==> src/rtl/uproc_pkg.sv <==
// uproc_pkg: shared opcodes, ALU codes, idle instruction and fetch state encoding
package uproc_pkg;

    // Instruction layout: {opcode[3:0], reg[1:0]}
    localparam int OPCODE_WIDTH = 4;
    localparam int REG_WIDTH    = 2;

    localparam logic [OPCODE_WIDTH-1:0] OPCODE_LOAD  = 4'd0;
    localparam logic [OPCODE_WIDTH-1:0] OPCODE_STORE = 4'd1;
    localparam logic [OPCODE_WIDTH-1:0] OPCODE_ADD   = 4'd2;
    localparam logic [OPCODE_WIDTH-1:0] OPCODE_SUB   = 4'd3;
    localparam logic [OPCODE_WIDTH-1:0] OPCODE_AND   = 4'd4;
    localparam logic [OPCODE_WIDTH-1:0] OPCODE_OR    = 4'd5;
    localparam logic [OPCODE_WIDTH-1:0] OPCODE_NOP   = 4'd6;
    localparam logic [OPCODE_WIDTH-1:0] OPCODE_NOT   = 4'd7;

    localparam logic [2:0] ALU_PASS = 3'd0;
    localparam logic [2:0] ALU_ADD  = 3'd1;
    localparam logic [2:0] ALU_SUB  = 3'd2;
    localparam logic [2:0] ALU_AND  = 3'd3;
    localparam logic [2:0] ALU_OR   = 3'd4;
    localparam logic [2:0] ALU_NOT  = 3'd5;

    // Decoder maps opcode 6 to all clock-enables low, so this is a safe idle value
    localparam logic [5:0] NOP_INS = {OPCODE_NOP, 2'b00};

    typedef enum logic [1:0] {
        FS_IDLE  = 2'd0,
        FS_FETCH = 2'd1,
        FS_LATCH = 2'd2,
        FS_EXEC  = 2'd3
    } fetch_state_t;

    function automatic logic [5:0] make_ins(input logic [OPCODE_WIDTH-1:0] op,
                                            input logic [REG_WIDTH-1:0] rsel);
        return {op, rsel};
    endfunction

endpackage

==> src/rtl/program_counter.sv <==
// program_counter: PC register with increment enable, synchronous clear and async reset
module program_counter #(
    parameter int WIDTH = 6
) (
    input  logic             clk,
    input  logic             nReset,
    input  logic             clr,
    input  logic             inc,
    output logic [WIDTH-1:0] pc
);

    logic [WIDTH-1:0] pc_d, pc_q;

    // Clear beats increment; increment wraps naturally modulo 2^WIDTH
    always_comb pc_d = clr ? '0 : inc ? pc_q + 1'b1 : pc_q;

    // PC register
    always_ff @(posedge clk or negedge nReset)
        if (!nReset) pc_q <= '0;
        else         pc_q <= pc_d;

    assign pc = pc_q;

endmodule

==> src/rtl/instruction_fetch.sv <==
// instruction_fetch: walks the PC through sync-read program memory and feeds the decoder
module instruction_fetch
    import uproc_pkg::*;
#(
    parameter int               PC_WIDTH  = 6,
    parameter int               INS_WIDTH = 6,
    parameter logic [INS_WIDTH-1:0] NOP_INS = uproc_pkg::NOP_INS
) (
    input  logic                 clk,
    input  logic                 nReset,
    input  logic                 Run,
    input  logic                 Step,
    input  logic                 PcClr,
    output logic                 PMemRE,
    output logic [PC_WIDTH-1:0]  PMemAddr,
    input  logic [INS_WIDTH-1:0] PMemData,
    output logic [INS_WIDTH-1:0] Ins,
    output logic                 InsValid,
    output logic [PC_WIDTH-1:0]  PC,
    output logic                 Busy
);

    fetch_state_t         state_d, state_q;
    logic [INS_WIDTH-1:0] ir_d, ir_q;
    logic                 pc_inc;

    // Next state and IR load; PcClr overrides everything and drops the instruction in flight
    always_comb begin
        state_d = state_q;
        ir_d    = ir_q;
        case (state_q)
            FS_IDLE:  state_d = (Run || Step) ? FS_FETCH : FS_IDLE;
            FS_FETCH: state_d = FS_LATCH;
            FS_LATCH: begin
                state_d = FS_EXEC;
                ir_d    = PMemData;
            end
            FS_EXEC:  state_d = Run ? FS_FETCH : FS_IDLE;
            default:  state_d = FS_IDLE;
        endcase
        if (PcClr) begin
            state_d = FS_IDLE;
            ir_d    = NOP_INS;
        end
    end

    // State and instruction register
    always_ff @(posedge clk or negedge nReset)
        if (!nReset) begin
            state_q <= FS_IDLE;
            ir_q    <= NOP_INS;
        end else begin
            state_q <= state_d;
            ir_q    <= ir_d;
        end

    assign pc_inc = (state_q == FS_LATCH) && !PcClr;

    program_counter #(.WIDTH(PC_WIDTH)) u_pc (
        .clk   (clk),
        .nReset(nReset),
        .clr   (PcClr),
        .inc   (pc_inc),
        .pc    (PC)
    );

    // Outputs decode straight from state so an async reset clears them without waiting for an edge
    assign PMemRE   = state_q == FS_FETCH;
    assign PMemAddr = PC;
    assign InsValid = state_q == FS_EXEC;
    assign Ins      = InsValid ? ir_q : NOP_INS;
    assign Busy     = state_q != FS_IDLE;

endmodule

==> config.mk <==
export PLATFORM = asap7
export DESIGN_NAME = instruction_fetch
export DESIGN_NICKNAME = d
export VERILOG_FILES = /design/src/rtl/uproc_pkg.sv /design/src/rtl/program_counter.sv /design/src/rtl/instruction_fetch.sv
export SDC_FILE = /design/constraint.sdc
export NUM_CORES = 1
export LEC_CHECK = 0
export ABC_AREA = 0
export BUFFER_PORTS_ARGS = -buffer_cell BUFx4_ASAP7_75t_R
export CORE_ASPECT_RATIO = 0.75
export CORE_UTILIZATION = 51
export CORNER = BC
export CTS_BUF_LIST = BUFx8_ASAP7_75t_R
export CTS_CLUSTER_DIAMETER = 15
export DETAILED_ROUTE_END_ITERATION = 10
export GPL_ROUTABILITY_DRIVEN = 0
export PLACE_DENSITY = 0.94
export SYNTH_ARGS = -nofsm -noshare
export SYNTH_HDL_FRONTEND = slang
export SYNTH_SLANG_ARGS = --single-unit
export TNS_END_PERCENT = 30
==> constraint.sdc <==
# times in ps, capacitances in fF
create_clock -name clk -period 190 [get_ports clk]
set_clock_uncertainty 10 [all_clocks]
set_input_delay 9.5 -clock clk [delete_from_list [all_inputs] [get_ports clk]]
set_output_delay 9.5 -clock clk [all_outputs]
set_load 2 [all_outputs]
==> results of run 1 <==
==> Yosys cell counts <==
cell         number  area (um^2)
AND2x2            5        0.437
OR4x2             1        0.117
BUFx2             7        0.510
OA211x2           5        0.583
OR3x1             3        0.262
INVx1             9        0.394
NOR2x1            5        0.437
TIEHIx1           1       0.0437
DFFASRHQNx1      14         5.31
AND3x1            2        0.175
OAI21x1           2        0.233
INVx2             1       0.0583
AO21x1            4        0.350
XNOR2x2           3        0.481
NAND2x1          11        0.962
OR2x2             2        0.175
OR4x1             1        0.102
OA21x2            1        0.102
OR5x2             1        0.131
BUFx6f            1        0.146
==> power by group <==
group	switching, mW	leakage [nW]	internal (mW)
registers	0.00615	1.49	0.0805
logic	0.0265	7.34	0.0322
clock network	0.0350	0.457	0.0714
==> how the worst max path moves through the flow <==
stage | slack, ps | endpoint | depth (start not counted)
final | 7 | Ins[3] | 5
after detailed placement | 26 | u_pc.pc[5] | 3
after floorplan | 21 | u_pc.pc[5] | 4
after global routing | 2 | Ins[3] | 5
after CTS | 3 | Ins[3] | 5
after global placement | 29 | u_pc.pc[2] | 4
==> flip-flops by register name (all words and copies together) (netlist names) <==
register and flops:
ir_q 6, state_q 2, u_pc.pc 6
==> metrics by stage <==
stage / util / instance area (um^2) / setup WS [ps]
2_1_floorplan: - / 11.6 / 20.7
3_3_place_gp: 0.754 / 15.1 / 29.0
3_5_place_dp: 0.754 / 15.1 / 25.8
4_1_cts: 0.816 / 16.3 / 2.57
5_1_grt: 0.817 / 16.3 / 2.32
6_report: 0.817 / 16.3 / 7.46
==> routing by layer <==
metal,part of all wire,vias up,GRT usage
M6,0,0,0
M7,0,-,0
M5,0.039,0,0.0362
M2,0.31,462,0.137
M4,0.13,20,0.0296
M3,0.51,69,0.146
M1,-,335,-
==> cells by family (layout without fill, tap and decap cells) <==
group | after synthesis | in the layout | share of synthesized area
other | 1 | 14 | 0.00397
XOR/XNOR | 3 | 3 | 0.0437
buffers and inverters | 18 | 56 | 0.101
AND/OR/NAND/NOR | 31 | 31 | 0.254
AO/OA/AOI/OAI | 12 | 12 | 0.115
flip-flops | 14 | 14 | 0.482
==> cell type report <==
cell class                      instances  share of cell area
Tap cell                               28              0.0500
Tie cell                               14              0.0375
Inverter                               10              0.0285
Clock buffer                            3              0.0321
Sequential cell                        14               0.325
Timing Repair Buffer                   43               0.249
Multi-Input combinational cell         46               0.278
==> cell usage in the layout, fill, tap and decap left out, types with 2 or more instances in the layout <==
| cell type | count |
|---|---|
| BUFx4 | 31 |
| DFFASRHQNx1 | 14 |
| TIEHIx1 | 14 |
| NAND2x1 | 11 |
| BUFx2 | 10 |
| INVx1 | 8 |
| NOR2x1 | 5 |
| AND2x2 | 5 |
| OA211x2 | 5 |
| AO21x1 | 4 |
| OR3x1 | 3 |
| XNOR2x2 | 3 |
| BUFx8 | 3 |
| OR2x2 | 2 |
| INVx2 | 2 |
| AND3x1 | 2 |
| OAI21x1 | 2 |
| BUFx3 | 2 |
==> repair_timing <==
item                       in CTS  in global routing
setup endpoints to repair       0                  2
gates resized for setup         0                  1
hold buffers                   10                  0
hold endpoints to repair       22                  0
setup buffers                   0                  0
==> worst max-delay path: cells and delay by family (launching register included) <==
kind / cells / cell delay [ps]
DFF: 1 / 45
and+or+nand+nor: 2 / 32
buffers and inverters: 3 / 52
==> flow_summary.toml, run 1 <==
[outcome]
outcome = "complete, no violations"

[synthesis]
syn_inst = 79
synth_area_um2 = 11.0
ys_seq_area_frac = 0.482
ys_warn_count = 1
avgSynthCellArea_um2 = 0.139
synth_cell_type_count = 20
ys_seq_elements = 14

[setup_path]
cpPeakStageDelay_ps = 45
reg2reg_to = "u_pc.pc[5]"
r2r_setup_slack_ps = 24
crit_path_start = "state_q[0]"
critPathKind = "reg -> out"
cp.required_ps = 171
worst_r2r_path_depth = 3
slowest_stage = "DFFASRHQNx1"
worstPathArrival_ps = 163
cp_cell_sequence = "BUFx3, OR2x2, INVx2, NAND2x1, BUFx4"
critPathMaxFanout = 5
endpoint_kind = "primary output"
r2r-start = "state_q[1]"
start_kind = "flip-flop"

[layout]
diodes = 0
nFillCells = 100
instances_no_fill = 158
multi_input_area_um2 = 4.55
drive_gt1_frac = 0.508
regArea_um2 = 5.31
area_growth_pct = 48.5
fin_nets = 143

[die]
die_area_um2 = 44.4
io_pins = 32
start_util = 0.550
core-area_um2 = 20.0
fp-row-count = 14
die_h_um = 6.02
die_w_um = 7.36

[detailed_routing]
drc = 0
routedWlPerCell_um = 1.45
wl_m3_um = 117
routed_wl_um = 229
num_vias = 886
vias_per_cell = 5.61
wl_m4_um = 30
postRouteAntennaNets = 0
first_pass_iters = 2
drt_iter0_drc = 2
m2Wirelength_um = 72

[clocking]
clock_sinks = 14
cts_max_level = 1
cts_max_path_buffers = 2
clkLatencyLatePin_ps = 32
cts_tree = "done"
cts_root_buf = "BUFx8"
cts_made_buffers = 3
path_clk_slew_ps = 9

[global_route]
grt_pass1_wl_um = 383
grt_pass1_vias = 888
grt_overflow = 0
grt_max_degree = 15
grtUsageTotal = 0.0714

[pwr]
total_power_uw = 252
power.density_nw_per_um2 = 15400
leakage_nw = 9.29
ir_drop_uv = 6690

[timing]
setup_viol = 0
rsz0062_at_grt = "no"
hold_violations = 0
worst_slew_pin_slew_ps = 66.7
max_slew_margin = 0.791
holdWs_ps = 0.935
fin_crit_ps = 183
drv_slew = 0
fmax_ghz = 5.48
period_share = 0.961
finalSetupTns_ps = 0

[placement]
numPlacedInstances = 145
port_buffers = 31
dp_hpwl_um = 176

[worst_hold_path]
hold_start = "PcClr"
hold_end = "ir_q[4]"
holdPathStages = 3
holdCritPathClass = "in -> reg"

[run]
drv_cap = 0
Power figures use the tool's default switching activity.
==> run 2: changes to the inputs <==
- CORE_ASPECT_RATIO: 0.75 -> default
- CORE_MARGIN: default -> 1
- CORE_UTILIZATION: 51 -> 55
- PLACE_DENSITY: 0.94 -> 0.95
- clock period: 190 -> 210 ps (I/O delays scaled with it)
==> run 2 against run 1 <==
The flow now finishes with violations (hold timing). Hold slack worse by 1.3 ps. Combinational power is 15% lower. Global-route usage is 0.23 points higher. Count of clock-buffer cells in the layout is 1 higher. Largest cell class unchanged. Highest routed layer unchanged.
==> flow_summary.toml, run 2 (synthesized netlist as in run 1, its figures left out) <==
[global_route]
grt_overflow = 0
grt_pass1_vias = 886
grtUsageTotal = 0.0737
grt_max_degree = 15
grt_pass1_wl_um = 383

[pwr]
power.density_nw_per_um2 = 15300
leakage_nw = 9.18
total_power_uw = 251
ir_drop_uv = 5600

[setup_path]
cp-endpoint = "Ins[4]"
worst_r2r_path_depth = 4
critPathMaxFanout = 8
cp.required_ps = 190
r2r_setup_slack_ps = 30
critPathKind = "reg -> out"
worstPathArrival_ps = 169
start_kind = "flip-flop"
endpoint_kind = "primary output"
crit_path_start = "state_q[1]"
r2r-start = "state_q[0]"
reg2reg_to = "u_pc.pc[5]"

[detailed_routing]
num_vias = 859
routedWlPerCell_um = 1.48
postRouteAntennaNets = 0
drt_iter0_drc = 20
vias_per_cell = 5.37
drc = 0
routed_wl_um = 237
first_pass_iters = 3

[placement]
dp_slack_ps = 34.9
dp_hpwl_um = 175
port_buffers = 31

[die]
die_w_um = 6.47
die_area_um2 = 41.9
die_h_um = 6.47
core-area_um2 = 19.1
start_util = 0.575
fp-row-count = 16
io_pins = 32

[clocking]
path_clk_slew_ps = 10
cts_max_level = 1
cts-resized-gates = 0
cts_setup_buffers = 0
cts_root_buf = "BUFx8"
clock_sinks = 14
cts_max_path_buffers = 2
clkLatencyLatePin_ps = 33
cts_hold_buffers = 9
cts_tree = "done"
cts_made_buffers = 3

[layout]
drive_gt1_frac = 0.492
final_cell_mix = "BUFx4, DFFASRHQNx1, TIEHIx1, NAND2x1"
final_common_cell = "BUFx4"
area_growth_pct = 48.7
fin_util = 0.856
diodes = 0
fin_nets = 140
nFillCells = 88

[timing]
worst_slew_pin_slew_ps = 70.7
finalSetupTns_ps = 0
fmax_ghz = 5.28
holdWs_ps = -0.361
hold_violations = 2
fin_crit_ps = 189
period_share = 0.901
setup_viol = 0
rsz0062_at_grt = "no"
worst_slack_ps = 20.7
drv_slew = 0
max_slew_margin = 0.779

[outcome]
violations = "hold timing"
outcome = "finished, violations left"

[run]
drv_cap = 0

[worst_hold_path]
holdCritPathClass = "in -> async"
## run 2: changes by cell type in the layout (fill, tap and decap cells not counted), sizes merged
cell / delta
BUF: -2
## run 2: worst min path at each step
| stage | end | slack, ps | depth (start not counted) |
|---|---|---|---|
| floorplan | ir_q[3] | -25 | 0 |
| global placement | u_pc.pc[2] | 10 | 1 |
| detailed placement | u_pc.pc[1] | 10 | 1 |
| CTS | u_pc.pc[1] | 0.1 | 3 |
| global route | u_pc.pc[2] | 0.5 | 3 |
| finish | u_pc.pc[2] | -0.4 | 3 |
## run 2: per-layer routing
layer	wire, um	vias to the layer above	global-route usage
M1	-	330	-
M2	74	454	0.136
M3	126	58	0.162
M4	19	17	0.0190
M5	16	0	0.0420
M6	0	0	0
M7	0	-	0
## run 2: area by class of cell
| cell class | count | area [um^2] | share of cell area |
|---|---|---|---|
| flip-flops and latches | 14 | 5.31 | 0.324 |
| multi-input cells | 46 | 4.55 | 0.278 |
| repair buffers | 40 | 3.82 | 0.233 |
| well taps | 32 | 0.933 | 0.0570 |
| clock buffers | 4 | 0.700 | 0.0427 |
| tie cells | 14 | 0.612 | 0.0374 |
| inverters | 10 | 0.452 | 0.0276 |
## run 2: through the flow
step / hold slack (ps) / std cells / instance area (um^2)
after floorplan: -25.3 / 92 / 11.6
after global placement: 10.4 / 147 / 15.0
after detailed placement: 10.3 / 147 / 15.0
after CTS: 0.127 / 160 / 16.4
after global routing: 0.452 / 160 / 16.4
final: -0.361 / 160 / 16.4
## run 2: where the power goes
group	total [mW]	switching (mW)	internal, mW	leakage [nW]
Combinational	0.0498	0.0226	0.0272	7.08
Clock	0.122	0.0357	0.0858	0.609
Sequential	0.0798	0.00706	0.0728	1.49
Total	0.251	0.0654	0.186	9.18
## run 2: worst max-delay path, stage by stage, from the launching register on
cell and delay (ps):
DFFASRHQNx1 59, OR2x2 32, INVx1 16, NAND2x1 7, BUFx4 19
==> run 3: changes to the inputs <==
- CORE_ASPECT_RATIO: default -> 0.9
==> run 3 against run 2 <==
The flow still finishes with violations (hold timing). Global-route usage shrank 0.29 points. Final cell count fell by 2.5%. Sequential power about the same. Hold slack improved by 0.072 ps. Via count fell by 0.70%. Register-to-register slack barely moved. Combinational power is 1% lower. Non-clock buffer count fell by 1. Wire length shrank 6.3%. Critical path depth did not move. Total power down 10%. Critical path type unchanged. Largest cell class unchanged.
==> flow_summary.toml, run 3 (synthesized netlist as in run 1, its figures left out) <==
[outcome]
outcome = "finished, violations left"
violations = "hold timing"

[layout]
area_growth_pct = 46.0
nFillCells = 83
multi_input_area_um2 = 4.55
final_cell_mix = "BUFx4, DFFASRHQNx1, TIEHIx1, NAND2x1, INVx1"
regArea_um2 = 5.31
fin_nets = 139
final_common_cell = "BUFx4"
drive_gt1_frac = 0.484
diodes = 0

[setup_path]
worstPathArrival_ps = 168
critPathKind = "reg -> out"
start_kind = "flip-flop"
critPathMaxFanout = 8
endpoint_kind = "primary output"
cp.required_ps = 190

[pwr]
p_switching_uw = 61.5
p_sw_frac = 0.272
ir_drop_uv = 6950
clkPwrFrac = 0.428
total_power_uw = 226
p_int_uw = 164
power.density_nw_per_um2 = 14100
p_seq_frac = 0.354
leakage_nw = 8.99
comb_power_share = 0.218

[timing]
fmax_ghz = 5.30
fin_crit_ps = 189
worst_slew_pin_slew_ps = 70.7
holdWs_ps = -0.289
max_slew_margin = 0.779
finalSetupTns_ps = 0
worst_slack_ps = 21.4
rsz0062_at_grt = "no"
drv_slew = 0
period_share = 0.898
hold_violations = 1
setup_viol = 0

[detailed_routing]
num_vias = 853
wl_m3_um = 104
m2Wirelength_um = 70
postRouteAntennaNets = 0
drt_iter0_drc = 18
vias_per_cell = 5.47
routedWlPerCell_um = 1.42
first_pass_iters = 2
drc = 0
routed_wl_um = 222
wl_m4_um = 26

[clocking]
cts_root_buf = "BUFx8"
clkLatencyLatePin_ps = 32
path_clk_slew_ps = 9
cts_made_buffers = 3
cts_max_path_buffers = 2
clock_sinks = 14
cts-resized-gates = 0
cts_max_level = 1
cts_tree = "done"

[die]
core-area_um2 = 18.8
start_util = 0.585
io_pins = 32
die_w_um = 6.72
die_area_um2 = 41.9
die_h_um = 6.24
fp-row-count = 15

[global_route]
grt_pass1_wl_um = 361
grt_overflow = 0
grtUsageTotal = 0.0708
grt_pass1_vias = 822
grt_max_degree = 15

[worst_hold_path]
holdCritPathClass = "in -> reg"

[placement]
port_buffers = 31
dp_hpwl_um = 163
dp_slack_ps = 34.7

[run]
drv_cap = 0
run 3: cell types whose count changed in the layout (fill, tap and decap cells not counted):
cell,delta
BUFx2,-1
BUFx8,-1
run 3: cell type report:
class / instances / share of cell area
tie cells: 14 / 0.0381
multi-input cells: 46 / 0.283
clock buffers: 3 / 0.0327
repair buffers: 39 / 0.233
inverters: 10 / 0.0281
flip-flops and latches: 14 / 0.330
well taps: 30 / 0.0544
run 3: timing repair:
item	CTS	global route
hold endpoints to repair	22	0
hold buffers	8	0
setup buffers	0	0
run 3: power groups by stage:
stage               combinational (mW)  sequential (mW)  clock, mW
floorplan                       0.0311           0.0793          0
global placement                0.0447           0.0807          0
detailed placement              0.0454           0.0811          0
CTS                             0.0490           0.0800     0.0964
global route                    0.0512           0.0804     0.0994
finish                          0.0493           0.0800     0.0966
run 3: per-stage QoR:
stage               hold slack [ps]  cell area [um^2]  std cells  utilization
floorplan                     -25.3              11.6         92            -
global placement               9.91              15.0        145        0.795
detailed placement             10.1              15.0        145        0.795
CTS                           0.153              16.1        156        0.854
global route                  0.434              16.1        156        0.854
finish                       -0.289              16.1        156        0.854
run 3: critical path, stage by stage (launching register included):
cell         delay (ps)
DFFASRHQNx1          59
OR2x2                33
INVx1                16
NAND2x1               8
BUFx4                20
run 3: path summary, 6_finish.rpt:
| path | from | end | slack [ps] | depth (start not counted) |
|---|---|---|---|---|
| worst max-delay path | state_q[1] | Ins[3] | 21 | 4 |
| worst min-delay path | PcClr | ir_q[4] | -0.3 | 3 |
| worst max register to register | state_q[0] | u_pc.pc[5] | 32 | 4 |
| worst min register to register | ir_q[4] | ir_q[4] | 42 | 2 |
| max in group asynchronous | nReset | ir_q[4] | 161 | 3 |
| min in group asynchronous | nReset | u_pc.pc[5] | 0.6 | 3 |
run 3: per-layer routing:
layer  vias to the layer above  part of all wire  GRT usage
M1                         327                 -          -
M2                         429              0.32      0.141
M3                          78              0.47      0.142
M4                          19              0.12     0.0250
M5                           0             0.090     0.0420
M6                           0                 0          0
M7                           -                 0          0
